<file path="src/rtl/datapath_jogo.sv">
// Memory-game datapath: symbol table, LED playback, key capture/compare, timeout and round count.
// Build option SEQ_LFSR_EN: symbol table filled from a 16-bit LFSR seeded by sw instead of (3*i+sw) mod 4.
module datapath_jogo #(
    parameter int TICK_DIV      = 50_000_000,
    parameter int ROUNDS        = 16,
    parameter int TIMEOUT_TICKS = 5
) (
    input  logic       clock_50,
    input  logic       reset,
    input  logic       r1,
    input  logic       r2,
    input  logic       e1,
    input  logic       e2,
    input  logic       e3,
    input  logic       e4,
    input  logic       sel,
    input  logic [7:0] sw,
    input  logic [3:0] key,
    output logic       end_fpga,
    output logic       end_user,
    output logic       end_time,
    output logic       win,
    output logic       match,
    output logic [3:0] leds,
    output logic [4:0] score
);
    localparam int RW = $clog2(ROUNDS + 1);
    localparam int UW = $clog2(ROUNDS + 2);
    localparam int IW = (ROUNDS > 1) ? $clog2(ROUNDS) : 1;
    localparam int TW = (TICK_DIV > 1) ? $clog2(TICK_DIV) : 1;
    localparam int OW = $clog2(TIMEOUT_TICKS + 1);

    logic          act_e1, act_e2, act_e3, act_e4;
    logic [TW-1:0] tcnt;
    logic          run, tick;
    logic [3:0]    k1, k2, k3;
    logic          press, key_ok;
    logic [1:0]    key_sym;
    logic [1:0]    sym [ROUNDS];
    logic [IW-1:0] wi;
    logic [1:0]    gen_sym;
    logic [UW-1:0] idx, uidx;
    logic [RW-1:0] rnd;
    logic [OW-1:0] tocnt;
    logic          play_on, err, e4_q;

    // Clears dominate, then one enable acts per cycle in order e1 > e3 > e2 > e4.
    assign act_e1 = e1 && !r1 && !r2;
    assign act_e3 = e3 && !e1 && !r1 && !r2;
    assign act_e2 = e2 && !e3 && !e1 && !r1 && !r2;
    assign act_e4 = e4 && !e2 && !e3 && !e1 && !r1 && !r2;

    // Playback counts from the cycle after the first symbol appears, so each entry gets a full tick.
    assign run  = act_e2 || (act_e3 && play_on);
    assign tick = run && (tcnt == TW'(TICK_DIV - 1));

    assign press = |(k2 & ~k3);

    always_comb begin
        key_ok  = 1'b1;
        key_sym = 2'd0;
        case (k2)
            4'b0001: key_sym = 2'd0;
            4'b0010: key_sym = 2'd1;
            4'b0100: key_sym = 2'd2;
            4'b1000: key_sym = 2'd3;
            default: key_ok  = 1'b0;
        endcase
    end

`ifdef SEQ_LFSR_EN
    logic [15:0] lfsr, lfsr_cur;
    logic        e1_q;

    assign lfsr_cur = (act_e1 && !e1_q) ? {sw, 8'hA5} : lfsr;
    assign gen_sym  = lfsr_cur[1:0];

    always_ff @(posedge clock_50 or negedge reset) begin
        if (!reset) begin
            lfsr <= '0;
            e1_q <= 1'b0;
        end else if (r1) begin
            lfsr <= '0;
            e1_q <= 1'b0;
        end else begin
            e1_q <= act_e1;
            if (act_e1)
                lfsr <= {lfsr_cur[14:0], lfsr_cur[15] ^ lfsr_cur[13] ^ lfsr_cur[12] ^ lfsr_cur[10]};
        end
    end
`else
    logic unused_sw;
    assign unused_sw = ^sw[7:2];
    assign gen_sym   = 2'(3 * int'(wi) + int'(sw[1:0]));
`endif

    always_ff @(posedge clock_50 or negedge reset) begin
        if (!reset) begin
            for (int i = 0; i < ROUNDS; i++) sym[i] <= 2'b00;
            wi <= '0;
        end else if (r1) begin
            for (int i = 0; i < ROUNDS; i++) sym[i] <= 2'b00;
            wi <= '0;
        end else if (act_e1) begin
            sym[wi] <= gen_sym;
            wi      <= (wi == IW'(ROUNDS - 1)) ? '0 : wi + IW'(1);
        end
    end

    // Keys are stored inverted so a cleared synchronizer reads as "nothing pressed".
    always_ff @(posedge clock_50 or negedge reset) begin
        if (!reset) begin
            k1 <= '0;
            k2 <= '0;
            k3 <= '0;
        end else begin
            k1 <= ~key;
            k2 <= k1;
            k3 <= k2;
        end
    end

    always_ff @(posedge clock_50 or negedge reset) begin
        if (!reset) begin
            tcnt <= '0; idx <= '0; uidx <= '0; tocnt <= '0; rnd <= '0;
            play_on <= 1'b0; err <= 1'b0; e4_q <= 1'b0;
            end_fpga <= 1'b0; end_user <= 1'b0; end_time <= 1'b0;
        end else if (r1) begin
            tcnt <= '0; idx <= '0; uidx <= '0; tocnt <= '0; rnd <= '0;
            play_on <= 1'b0; err <= 1'b0; e4_q <= 1'b0;
            end_fpga <= 1'b0; end_user <= 1'b0; end_time <= 1'b0;
        end else if (r2) begin
            tcnt <= '0; idx <= '0; uidx <= '0; tocnt <= '0;
            play_on <= 1'b0; err <= 1'b0; e4_q <= e4;
            end_fpga <= 1'b0; end_user <= 1'b0; end_time <= 1'b0;
        end else begin
            e4_q <= e4;
            if (run)
                tcnt <= tick ? '0 : tcnt + TW'(1);

            if (act_e3) begin
                if (!play_on)
                    play_on <= 1'b1;
                else if (tick && !end_fpga) begin
                    if (idx == UW'(rnd)) end_fpga <= 1'b1;
                    else                 idx      <= idx + UW'(1);
                end
            end

            if (act_e2 && !end_user) begin
                // A press in the terminal-tick cycle wins over the timeout.
                if (press) begin
                    tocnt <= '0;
                    if (key_ok && key_sym == sym[uidx[IW-1:0]]) begin
                        uidx <= uidx + UW'(1);
                        if (uidx == UW'(rnd)) end_user <= 1'b1;
                    end else begin
                        err      <= 1'b1;
                        end_user <= 1'b1;
                    end
                end else if (tick && !end_time) begin
                    tocnt <= tocnt + OW'(1);
                    if (tocnt == OW'(TIMEOUT_TICKS - 1)) end_time <= 1'b1;
                end
            end

            if (act_e4 && !e4_q && match && rnd != RW'(ROUNDS))
                rnd <= rnd + RW'(1);
        end
    end

    assign match = !err && (uidx == UW'(rnd) + UW'(1));
    assign win   = (rnd == RW'(ROUNDS));
    assign score = 5'(rnd);

    always_comb begin
        leds = 4'b0000;
        if (sel)
            leds = win ? 4'b1111 : 4'b0000;
        else if (act_e3 && play_on && !end_fpga)
            leds = 4'b0001 << sym[idx[IW-1:0]];
        else if (act_e2)
            leds = k2;
    end
endmodule

</file>
<file path="config.mk">
export PLATFORM = ihp-sg13g2
export DESIGN_NAME = datapath_jogo
export DESIGN_NICKNAME = d
export VERILOG_FILES = /design/src/rtl/datapath_jogo.sv
export SDC_FILE = /design/constraint.sdc
export NUM_CORES = 1
export LEC_CHECK = 0
export ABC_AREA = 0
export BUFFER_PORTS_ARGS = -buffer_cell sg13g2_buf_2
export CAP_MARGIN = 20
export CORE_ASPECT_RATIO = 2
export CORE_UTILIZATION = 37
export CTS_CLUSTER_SIZE = 5
export DETAILED_ROUTE_END_ITERATION = 7
export PLACE_DENSITY = 0.57
export SYNTH_ARGS = -nofsm -noshare
export SYNTH_HDL_FRONTEND = slang
export SYNTH_SLANG_ARGS = --single-unit
</file>
<file path="constraint.sdc">
create_clock -name clock_50 -period 2.35 [get_ports clock_50]
set_input_delay 0.235 -clock clock_50 [delete_from_list [all_inputs] [get_ports clock_50]]
set_output_delay 0.235 -clock clock_50 [all_outputs]
set_load 0.1 [all_outputs]
</file>
<file path="ihp-sg13g2_excerpts/config.mk">
# Some lines of ihp-sg13g2/config.mk
# A value set with ?= is a default, which the design's own settings replace.
export DONT_USE_CELLS += \
sg13g2_lgcp_1 \
sg13g2_sighold \
sg13g2_slgcp_1 \
sg13g2_dfrbp_2
export IO_PLACER_V ?= Metal2
export IO_PLACER_H ?= Metal3
export MIN_ROUTING_LAYER    ?= Metal2
export MAX_ROUTING_LAYER    ?= Metal5
</file>
<file path="ihp-sg13g2_excerpts/tech.lef">
# Some lines of ihp-sg13g2/lef/sg13g2_tech.lef
LAYER Metal1
  TYPE ROUTING ;
  DIRECTION HORIZONTAL ;
  PITCH 0.42 ;
  WIDTH 0.16 ;
END Metal1
LAYER Metal2
  TYPE ROUTING ;
  DIRECTION VERTICAL ;
  PITCH 0.48 ;
  WIDTH 0.20 ;
END Metal2
LAYER Metal3
  TYPE ROUTING ;
  DIRECTION HORIZONTAL ;
  PITCH 0.42 ;
  WIDTH 0.20 ;
END Metal3
LAYER Metal4
  TYPE ROUTING ;
  DIRECTION VERTICAL ;
  PITCH 0.48 ;
  WIDTH 0.20 ;
END Metal4
LAYER Metal5
  TYPE ROUTING ;
  DIRECTION HORIZONTAL ;
  PITCH 0.42 ;
  WIDTH 0.20 ;
END Metal5
# Some lines of ihp-sg13g2/lef/sg13g2_stdcell.lef
SITE CoreSite
  CLASS CORE ;
  SIZE 0.48 BY 3.78 ;
END CoreSite
</file>
<file path="ihp-sg13g2_excerpts/setRC.tcl">
# Some lines of ihp-sg13g2/setRC.tcl
# Resistance in kohm and capacitance in pF, per um of wire. Final timing uses extracted values instead.
set_layer_rc -layer Metal2 -resistance 2.53519E-03 -capacitance 1.69121E-04
set_layer_rc -layer Metal3 -resistance 1.54329E-03 -capacitance 1.82832E-04
set_layer_rc -layer Metal4 -resistance 6.31424E-04 -capacitance 1.66454E-04
set_layer_rc -layer Metal5 -resistance 6.84051E-04 -capacitance 8.57431E-05
set_wire_rc -signal -resistance 2.07259E-03 -capacitance 1.73072E-04
set_wire_rc -clock -resistance 2.48603E-03 -capacitance 1.44812E-04
</file>
<file path="ihp-sg13g2_excerpts/cells.lib">
/* Parts of the Liberty data used for synthesis and timing (excerpt, values as in the source). It
   holds, for a selection of cell families, the type with the most total area after synthesis of the
   first run. Some cells of the worst setup path after layout of the first run are included. Delay
   tables are given for some arcs of that path, cut to the rows and columns near its slews and
   loads. Further tables are examples, with their first few index points only. Everything else is
   left out. */
/* ihp-sg13g2/lib/sg13g2_stdcell_typ_1p20V_25C.lib */
library (sg13g2_stdcell_typ_1p20V_25C) {
  delay_model : table_lookup;
  capacitive_load_unit (1,pf);
  leakage_power_unit : "1pW";
  time_unit : "1ns";
  voltage_unit : "1V";
  nom_temperature : 25;
  nom_voltage : 1.2;
  operating_conditions (sg13g2_stdcell_typ_1p20V_25C) {
    process : 1;
    temperature : 25;
    voltage : 1.2;
  }
  lu_table_template (TIMING_DELAY_7x7ds1) {
    variable_1 : input_net_transition;
    variable_2 : total_output_net_capacitance;
  }
  power_lut_template (passive_POWER_7x1ds1) {
    variable_1 : input_transition_time;
  }
  cell (sg13g2_buf_4) {
    area : 14.5152;
    pin (X) {
      direction : "output";
      function : "A";
      timing () {
        related_pin : "A";
        timing_sense : positive_unate;
        timing_type : combinational;
        cell_rise (TIMING_DELAY_7x7ds1) {
          index_1 ("0.0966, 0.174, 0.3294");
          index_2 ("0.001, 0.0936");
          values ( \
            "0.112562, 0.189354", \
            "0.142069, 0.221334", \
            "0.186016, 0.270647" \
          );
        }
      }
    }
    pin (A) {
      direction : "input";
      capacitance : 0.00370215;
    }
  }
  cell (sg13g2_dfrbpq_1) {
    area : 48.9888;
    cell_leakage_power : 510.516;
    pin (Q) {
      direction : "output";
      function : "IQ";
      timing () {
        related_pin : "CLK";
        timing_sense : non_unate;
        timing_type : rising_edge;
        cell_rise (TIMING_DELAY_7x7ds1) {
          index_1 ("0.0186, 0.0966");
          index_2 ("0.039, 0.0648");
          values ( \
            "0.264872, 0.336742", \
            "0.303134, 0.374646" \
          );
        }
      }
    }
    pin (CLK) {
      direction : "input";
      capacitance : 0.00276968;
      internal_power () {
        rise_power (passive_POWER_7x1ds1) {
          index_1 ("0.0186, 0.0966, 0.174");
          values ( \
            "0.0110468, 0.0106605, 0.0106869" \
          );
        }
      }
    }
    pin (D) {
      direction : "input";
      capacitance : 0.00141962;
    }
    pin (RESET_B) {
      direction : "input";
      capacitance : 0.00508666;
    }
    ff (IQ,IQN) {
      clear : "RESET_B'";
      clocked_on : "CLK";
      next_state : "D";
    }
  }
  cell (sg13g2_mux4_1) {
    area : 38.1024;
    cell_leakage_power : 464.975;
    pin (X) {
      direction : "output";
      function : "(A0*(!S0*!S1))+(A1*(S0*!S1))+(A2*(!S0*S1))+(A3*(S0*S1))";
      timing () {
        related_pin : "A3";
        timing_sense : positive_unate;
        timing_type : combinational;
        cell_fall (TIMING_DELAY_7x7ds1) {
          index_1 ("0.0186, 0.0966");
          index_2 ("0.001, 0.0234");
          values ( \
            "0.171646, 0.252591", \
            "0.202228, 0.283032" \
          );
        }
      }
    }
    pin (A0) {
      direction : "input";
      capacitance : 0.0027824;
    }
    pin (A1) {
      direction : "input";
      capacitance : 0.00275974;
    }
    pin (A2) {
      direction : "input";
      capacitance : 0.00278105;
    }
    pin (A3) {
      direction : "input";
      capacitance : 0.00284281;
    }
    pin (S0) {
      direction : "input";
      capacitance : 0.00824878;
    }
    pin (S1) {
      direction : "input";
      capacitance : 0.00501805;
    }
  }
  cell (sg13g2_nand2_1) {
    area : 7.2576;
    cell_leakage_power : 81.2456;
    pin (Y) {
      direction : "output";
      function : "!(A*B)";
    }
    pin (A) {
      direction : "input";
      capacitance : 0.00288593;
    }
    pin (B) {
      direction : "input";
      capacitance : 0.00297812;
    }
  }
  cell (sg13g2_nor2_1) {
    area : 7.2576;
    cell_leakage_power : 82.9235;
    pin (Y) {
      direction : "output";
      function : "!(A+B)";
      timing () {
        related_pin : "A";
        timing_sense : negative_unate;
        timing_type : combinational;
        cell_rise (TIMING_DELAY_7x7ds1) {
          index_1 ("0.0186, 0.0966");
          index_2 ("0.001, 0.0234");
          values ( \
            "0.0419479, 0.172917", \
            "0.0656106, 0.20404" \
          );
        }
      }
    }
    pin (A) {
      direction : "input";
      capacitance : 0.00304068;
    }
    pin (B) {
      direction : "input";
      capacitance : 0.00291906;
    }
  }
  cell (sg13g2_o21ai_1) {
    area : 9.072;
    cell_leakage_power : 126.64;
    pin (Y) {
      direction : "output";
      function : "!((A1+A2)*B1)";
    }
    pin (A1) {
      direction : "input";
      capacitance : 0.00337155;
    }
    pin (A2) {
      direction : "input";
      capacitance : 0.0033406;
    }
    pin (B1) {
      direction : "input";
      capacitance : 0.00320963;
    }
  }
}
</file>
Use of the excerpt's cells after synthesis of the first run --
Cells by type:
- dfrbpq_1 | count 98, total area 4800.9 um2
- mux4_1 | count 19, total area 723.9 um2
- nor2_1 | count 62, total area 450.0 um2
- o21ai_1 | count 43, total area 390.1 um2
- nand2_1 | count 48, total area 348.4 um2
- buf_4 | count 2, total area 29.0 um2
- other types (33) | count 315, total area 3476.2 um2
- total | count 587, total area 10218.5 um2

Slew, load and delay along the final worst setup path of the first run --
With extracted wires. A load is pins plus wire; the timer also models wire resistance, so a delay can differ from the table's value at that load.
Launch: kind reg-to-output, clock arrival at the launching flip-flop 0.2960 ns
Arcs:
- dfrbpq_1 | arc CLK to Q, edges rise to rise, wire delay to the input 0.0000 ns, input slew 0.0300 ns, output load 0.0609 pF, arc delay 0.3310 ns
- buf_4 | arc A to X, edges rise to rise, wire delay to the input 0.0003 ns, input slew 0.2505 ns, output load 0.0424 pF, arc delay 0.2002 ns
- mux4_1 | arc S0 to X, edges rise to fall, wire delay to the input 0.0003 ns, input slew 0.0647 ns, output load 0.0117 pF, arc delay 0.2567 ns
- mux4_1 | arc A3 to X, edges fall to fall, wire delay to the input 0.0002 ns, input slew 0.0640 ns, output load 0.0163 pF, arc delay 0.2444 ns
- nor2_1 | arc A to Y, edges fall to rise, wire delay to the input 0.0002 ns, input slew 0.0823 ns, output load 0.0114 pF, arc delay 0.1248 ns
- a221oi_1 | arc B1 to Y, edges rise to fall, wire delay to the input 0.0001 ns, input slew 0.1146 ns, output load 0.0050 pF, arc delay 0.1016 ns
- a21oi_1 | arc B1 to Y, edges fall to rise, wire delay to the input 0.0001 ns, input slew 0.0917 ns, output load 0.0060 pF, arc delay 0.1014 ns
- buf_2 | arc A to X, edges rise to rise, wire delay to the input 0.0001 ns, input slew 0.0940 ns, output load 0.1069 pF, arc delay 0.2459 ns
At the end point: arrival 1.9055 ns, data required time 2.1150 ns, path slack 0.2095 ns

==> metrics.cfg, run 1 <==
[worst_setup_path]
crit_path_max_fanout=8
cp-start-kind=flip-flop
critPathTopFamily=multiplexers
endpoint_kind=primary output
crit_path_top_delay_cell=dfrbpq_1
critPathArrivalTime_ps=1910
r2r_cells=9
critPathBufInv=2
reg2reg_from=uidx[2]
slowest_delay_ps=330
reg2reg_slack_ps=340
path_class=reg -> out
cpMostUsedCell=mux4_1
worstPathRequired_ps=2120
r2r_end=uidx[2]
crit_chain=buf_4 > mux4_1 > mux4_1 > nor2_1 > a221oi_1 > a21oi_1 > buf_2

[power_and_ir_drop]
ir_worst_vdd_mv=10.5
p_leak_nw=1040
p_per_area_nw_per_um2=357

[routing]
first_iter_violations=305
firstDrtPassIters=5
drc=0
vias=4336
ant_nets=0
routed_wl_um=19400
post_drt_via_cell_ratio=6.69
drt-wirelength-per-cell_um=29.9

[clocking]
clk_pin_slew_ps=30
cts_resized=0
cts_root_buf=buf_8
hold_buffers=0
clkLatencyLatePin_ps=300
cts_tree=done
cts.sinks=98
max-clock-path-buffers=2
h-tree-depth=4
cts_setup_buffers=0
cts_buffers=17

[global_route]
grt_pass1_vias=4283
antenna_found_initial=0
gr-total-overflow=0
grt_pass1_wl_um=29900
grt_max_degree=17
track_usage_pct=6.55

[yosys]
netlist.area_leader.share_pct=47.0
syn_nets=608
yosysMostFrequentCell=dfrbpq_1
synthXorXnorAreaFrac_pct=5.40
avgSynthCellArea_sq_um=17.4
ys_types=39
synth_top_flop_cell=dfrbpq_1
yosys_warnings=1
synth_compound_area_share_pct=7.33
synth_commonest_cells=98 x dfrbpq_1, 62 x nor2_1, 48 x nand2_1
synth_comb_area_leader=simple AND/OR/NAND/NOR gates
yosysTopAreaCell=dfrbpq_1
synth_seq_area_share_pct=47.0
yosys.area_share.simple_pct=24.1
muxShareOfSynthArea_pct=10.8
synthTopCellsByArea=dfrbpq_1 47%, mux4_1 7.1%, nor2_1 4.4%
netlist_area_sq_um=10200
synth_seq_cells=98
synthCells=587

[floorplanning]
num_tap_cells=0
die_x_um=153
core-area_sq_um=27000
rows=61
die_h_um=270
initial_utilization_pct=37.8
io_pins=35
die_area_sq_um=41200

[sta]
drv_fanout=1
worstMarginPinSlew_ps=421
finalCritPeriodShare_pct=91.1
fmax_mhz=467
fin_crit_ps=2140
setup_ws_ps=210
fin_tns_setup_ps=0
drv_slew=0
finalSetupViolations=0
rsz0062_at_grt=false
fin_worst_skew_ps=5.15
hold_viol_final=0
whs_ps=42.9
relSlewSlack_pct=83.2

[worst_hold_path]
min_to=k1[1]
hold_depth=2
worstHoldPathType=in -> reg
min-delay-start=key[1]

[final_layout]
drive_gt1_share_pct=9.72
area_growth_pct=9.41
fill_cells=1665
num_antenna_cells=0
stdcell_count=648
nNetsFinal=657

[place]
place_inst=617
port_buffers=28
hpwlAfterDp_um=15500
preCtsSetupSlack_ps=360
place.gp.congestion=0.491

[status]
violations=fanout limit
outcome=finished with violations

[run]
maxCapViolCount=0

## registers in the layout, indices dropped and copies added (netlist names), 3 cells and up
register,flops
k2,4
tocnt,3
k3,4
k1,4
sym,32
tcnt,26
score,5
idx,5
wi,4
uidx,5
## power breakdown
| group | switching (mW) | internal (mW) |
|---|---|---|
| sequential | 0.00829 | 2.27 |
| clock | 0.529 | 1.04 |
| combinational | 0.0943 | 0.0495 |
## worst max-delay path by stage
stage	startpoint	end	slack, ps	cells past startpoint
after floorplan	idx[1]	leds[2]	400	6
after global placement	uidx[2]	uidx[1]	420	9
after detailed placement	r2	uidx[4]	360	8
after CTS	idx[0]	leds[1]	200	7
after global routing	idx[0]	leds[1]	60	7
final	idx[0]	leds[1]	210	7
## kinds of logic (layout without fill, tap and decap cells)
kind of cell | count (synthesis) | count (layout)
buffers and inverters | 61 | 122
multiplexers | 40 | 40
AO/OA/AOI/OAI | 79 | 79
flip-flops | 98 | 98
AND/OR/NAND/NOR | 271 | 271
XOR/XNOR | 38 | 38
## cell type report
cell class | instances | area (sq um) | area share, %
multi-input cells | 428 | 4870 | 43.5
inverters | 18 | 98.0 | 0.876
clock inverters | 14 | 76.2 | 0.682
clock buffers | 17 | 749 | 6.70
repair buffers | 73 | 590 | 5.27
flip-flops and latches | 98 | 4800 | 42.9
## through the flow
| stage | power (mW) | instance area [sq um] | util (%) |
|---|---|---|---|
| after floorplan | 2.38 | 10200 | - |
| after global placement | 2.44 | 10400 | 38.3 |
| after detailed placement | 2.44 | 10400 | 38.3 |
| after CTS | 4.01 | 11200 | 41.4 |
| after global routing | 4.09 | 11200 | 41.4 |
| final | 3.99 | 11200 | 41.4 |
## per-layer routing
| metal | wire length (um) | global-route usage [%] | up-vias |
|---|---|---|---|
| Metal3 | 6390 | 7.41 | 111 |
| Metal4 | 826 | 0.189 | 0 |
| Metal1 | - | - | 2242 |
| Metal2 | 12200 | 20.3 | 1983 |
| Metal5 | 0 | 0 | - |
## placed cells by master, fill, tap and decap left out, types with 15 or more instances in the layout
cell type	instances
a21oi_1	26
buf_1	43
buf_16	16
buf_2	29
dfrbpq_1	98
inv_1	32
mux2_1	20
mux4_1	19
nand2_1	48
nand2b_1	33
nand3_1	21
nand4_1	15
nor2_1	62
nor2b_1	33
o21ai_1	43
xnor2_1	17
xor2_1	21
## worst register-to-register path, stage delays in order, from the launching register on
cell	delay [ps]
dfrbpq_1	240
buf_2	240
mux4_1	280
mux2_1	130
mux2_2	150
mux2_1	140
a22oi_1	200
buf_1	200
or4_2	250
o21ai_1	50
(Power assumes the default switching activity.)
==> run 2: changes to the inputs <==
- CORE_MARGIN: unset -> 20
==> metrics.cfg, run 2 (same netlist as run 1, synthesis figures left out) <==
[final_layout]
multiInputGateArea_sq_um=4870
final_common_cell=dfrbpq_1
largest_register=sym
layout_common_cells=98 x dfrbpq_1, 62 x nor2_1, 48 x nand2_1
area_growth_pct=9.39
fill_cells=1681
num_antenna_cells=0
seq_area_sq_um=4800
nNetsFinal=656
largest_register_ffs=32
fin_util_pct=41.4
top_regs=sym x32, tcnt x26
stdcell_count=647
drive_gt1_share_pct=10.2

[sta]
hold_viol_final=0
drv_slew=0
rsz0062_at_grt=false
drv_fanout=1
relSlewSlack_pct=86.2
setup_ws_ps=272
finalSetupViolations=0
fin_crit_ps=2080
worstMarginPinSlew_ps=346
fin_tns_setup_ps=0
fin_worst_skew_ps=7.96
finalCritPeriodShare_pct=88.4
fmax_mhz=481

[floorplanning]
initial_utilization_pct=37.8
io_pins=35
die_x_um=158
die_area_sq_um=43300
num_tap_cells=0
die_h_um=275
rows=61
core-area_sq_um=27000

[worst_setup_path]
reg2reg_slack_ps=390
critPathBufInv=2
cp-start-kind=flip-flop
critPathArrivalTime_ps=1840
cpMostUsedCell=mux4_1
endpoint_kind=primary output
critPathTopFamily=multiplexers
r2r_end=uidx[1]
crit_path_max_fanout=8
crit_path_top_delay_cell=dfrbpq_1
r2r_cells=9
slowest_delay_ps=360
crit_chain=buf_4 > mux4_1 > mux4_1 > nor2_1 > a221oi_1 > a21oi_1 > buf_2
worstPathRequired_ps=2120
reg2reg_from=uidx[2]
path_class=reg -> out

[place]
hpwlAfterDp_um=15600
place.gp.congestion=0.480
port_buffers=28
place_inst=616
preCtsSetupSlack_ps=400

[routing]
vias=4403
drc=0
drt-wirelength-per-cell_um=29.9
firstDrtPassIters=4
routed_wl_um=19300
first_iter_violations=259
post_drt_via_cell_ratio=6.81
ant_nets=0

[global_route]
track_usage_pct=6.29
gr-total-overflow=0
grt_pass1_wl_um=30300
grt_max_degree=17
grt_pass1_vias=4284
antenna_found_initial=0

[status]
violations=fanout limit
outcome=finished with violations

[power_and_ir_drop]
p_leak_nw=1030
p_per_area_nw_per_um2=356
ir_worst_vdd_mv=5.37

[clocking]
cts_buffers=17
clkLatencyLatePin_ps=300
h-tree-depth=4
hold_buffers=0
clk_pin_slew_ps=30
cts_resized=0
cts_tree=done
max-clock-path-buffers=2
cts_setup_buffers=0
cts.sinks=98
cts_root_buf=buf_8

[worst_hold_path]
hold_depth=2
worstHoldPathType=in -> reg
min_to=k1[0]
min-delay-start=key[0]

[run]
maxCapViolCount=0

run 2: how the worst max path moves through the flow:
stage	from	endpoint	slack (ps)	cells past startpoint
after floorplan	idx[1]	leds[2]	400	6
after global placement	uidx[2]	uidx[1]	420	9
after detailed placement	uidx[2]	uidx[1]	400	9
after CTS	idx[1]	leds[2]	220	7
after global routing	idx[0]	leds[1]	100	7
final	idx[1]	leds[2]	270	7
run 2: final cells by class:
class	count	area share, %
multi-input combinational	428	43.5
sequential	98	42.9
clock buffer	17	6.70
timing repair buffer	72	5.26
inverter	18	0.876
clock inverter	14	0.682
run 2: layer usage:
layer   global-route usage (%)  vias to the layer above  routed length, um
Metal1                       -                     2230                  -
Metal2                    18.7                     2024              11700
Metal3                    7.34                      149               6410
Metal4                   0.246                        0               1160
Metal5                       0                        -                  0
run 2: power by group:
group          switching, mW  internal, mW
sequential           0.00861          2.27
clock                  0.519          1.04
combinational         0.0928        0.0496
total                  0.620          3.35
run 2: metrics by stage:
step | hold WS, ps | power (mW) | instance area, sq um
2_1_floorplan | 184 | 2.38 | 10200
3_3_place_gp | 186 | 2.44 | 10400
3_5_place_dp | 186 | 2.44 | 10400
4_1_cts | 14.8 | 4.01 | 11200
5_1_grt | 2.51 | 4.09 | 11200
6_report | 41.2 | 3.98 | 11200
run 2: worst reg2reg max path: cells and delay by family (launching register included):
kind | cells | stage delay, ps
flops | 1 | 240
mux | 4 | 700
buf+inv | 2 | 410
compound gates | 2 | 240
simple gates | 1 | 240
==> run 3: changes to the inputs <==
- PLACE_DENSITY: 0.57 -> 0.59
- clock period: 2.35 -> 1.9 ns (I/O delays scaled with it)
==> metrics.cfg, run 3 (same netlist as run 1, synthesis figures left out) <==
[routing]
metal2Wirelength_um=11900
first_iter_violations=257
drt-wirelength-per-cell_um=30.0
post_drt_via_cell_ratio=6.73
wl_metal3_um=6500
firstDrtPassIters=4
vias=4443
metal4WireLength_um=1420
ant_nets=0
drc=0
routed_wl_um=19800

[power_and_ir_drop]
clkPwrFrac_pct=39.0
power.share.switching_pct=15.6
p_int_mw=4.16
p_per_area_nw_per_um2=431
power_switching_uw=768
ir_worst_vdd_mv=6.23
pwr-share-seq_pct=57.1
p_comb_share_pct=3.9
p_leak_nw=1030

[worst_setup_path]
slowest_delay_ps=320
cp-start-kind=flip-flop
endpoint_kind=primary output
critPathArrivalTime_ps=1610
crit_chain=buf_2 > xnor2_1 > a22oi_1 > o21ai_1 > nor2b_2 > and2_1 > buf_2
cpMostUsedCell=buf_2
crit_path_max_fanout=8
path_class=reg -> out
crit_path_top_delay_cell=dfrbpq_1
worstPathRequired_ps=1710

[floorplanning]
num_tap_cells=0
die_x_um=158
die_h_um=275
die_area_sq_um=43300
io_pins=35
core-area_sq_um=27000
rows=61
initial_utilization_pct=37.8

[sta]
hold_viol_final=0
whs_ps=64.2
finalSetupViolations=0
worstMarginPinSlew_ps=395
fin_tns_setup_ps=0
finalCritPeriodShare_pct=94.6
fin_worst_skew_ps=11.0
rsz0062_at_grt=false
drv_fanout=1
relSlewSlack_pct=84.2
drv_slew=0
setup_ws_ps=102
fmax_mhz=556
fin_crit_ps=1800

[run]
maxCapViolCount=0

[place]
port_buffers=28
place.gp.congestion=0.503
place_area_sq_um=10400
preCtsSetupSlack_ps=145
hpwlAfterDp_um=16000

[status]
violations=fanout limit
outcome=finished with violations

[clocking]
clkLatencyLatePin_ps=300
max-clock-path-buffers=2
cts_tree=done
cts_root_buf=buf_8
clk_pin_slew_ps=30
cts.sinks=98
h-tree-depth=4
cts_buffers=17

[global_route]
gr-total-overflow=0
grt_pass1_vias=4313
track_usage_pct=6.46
antenna_found_initial=0
grt_max_degree=17
grt_pass1_wl_um=30900

[final_layout]
num_antenna_cells=0
largest_register_ffs=32
final_common_cell=dfrbpq_1
layout_common_cells=96 x dfrbpq_1, 62 x nor2_1, 48 x nand2_1
nNetsFinal=669
area_growth_pct=11.8
largest_register=sym
drive_gt1_share_pct=11.2
design_area_sq_um=11400
top_regs=sym x32, tcnt x26
fill_cells=1647

[worst_hold_path]
worstHoldPathType=in -> reg

==> run 3: cell types whose count changed in the layout (fill, tap and decap cells not counted), sizes merged <==
cell         change
buf              +9
dlygate4sd3      +4
==> run 3: final cells by class <==
class | instances | area (sq um) | area share (%)
clock buffers | 17 | 749 | 6.56
repair buffers | 85 | 811 | 7.10
clock inverters | 14 | 76.2 | 0.667
inverters | 18 | 98.0 | 0.858
flip-flops and latches | 98 | 4800 | 42.1
multi-input cells | 428 | 4880 | 42.7
==> run 3: power by group through the flow <==
stage,Combinational (mW),Clock (mW),Sequential (mW)
global route,0.209,2.04,2.82
CTS,0.193,1.96,2.81
detailed placement,0.187,0,2.84
finish,0.191,1.92,2.82
global placement,0.183,0,2.84
floorplan,0.104,0,2.84
==> run 3: critical path: cells and delay by family, from the launching register on <==
family | cells | cell delay, ps
compound gates | 2 | 180
xor+xnor | 1 | 120
buf+inv | 2 | 390
flops | 1 | 320
simple gates | 2 | 300
==> run 3: repair_timing <==
action / in CTS / in global routing
hold endpoints to repair: 4 / 0
setup buffers: 0 / 4
hold buffers: 4 / 0
gates resized for setup: 3 / 5
endpoints found under the setup margin: 5 / 3
==> run 3: routing by layer <==
layer / GRT usage (%) / part of all wire [%] / up-vias
Metal3: 7.39 / 33 / 154
Metal1: - / - / 2249
Metal4: 1.10 / 7.2 / 0
Metal2: 18.6 / 60 / 2040
Metal5: 0 / 0 / -
==> run 3: per-stage QoR <==
| step | utilization (%) | power, mW | cells |
|---|---|---|---|
| floorplan | - | 2.94 | 587 |
| global placement | 38.7 | 3.02 | 621 |
| detailed placement | 38.7 | 3.03 | 621 |
| CTS | 42.0 | 4.97 | 656 |
| global route | 42.3 | 5.07 | 660 |
| finish | 42.3 | 4.93 | 660 |
==> run 3: worst paths after layout <==
check | startpoint | endpoint | slack (ps) | cells past startpoint
max | uidx[1] | match | 100 | 7
min | e4 | e4_q | 60 | 2
max reg2reg | uidx[2] | uidx[4] | 130 | 10
min reg2reg | k1[0] | k2[0] | 200 | 0
max in group asynchronous | reset | tcnt[19] | 1210 | 3
min in group asynchronous | reset | sym[6] | 140 | 1
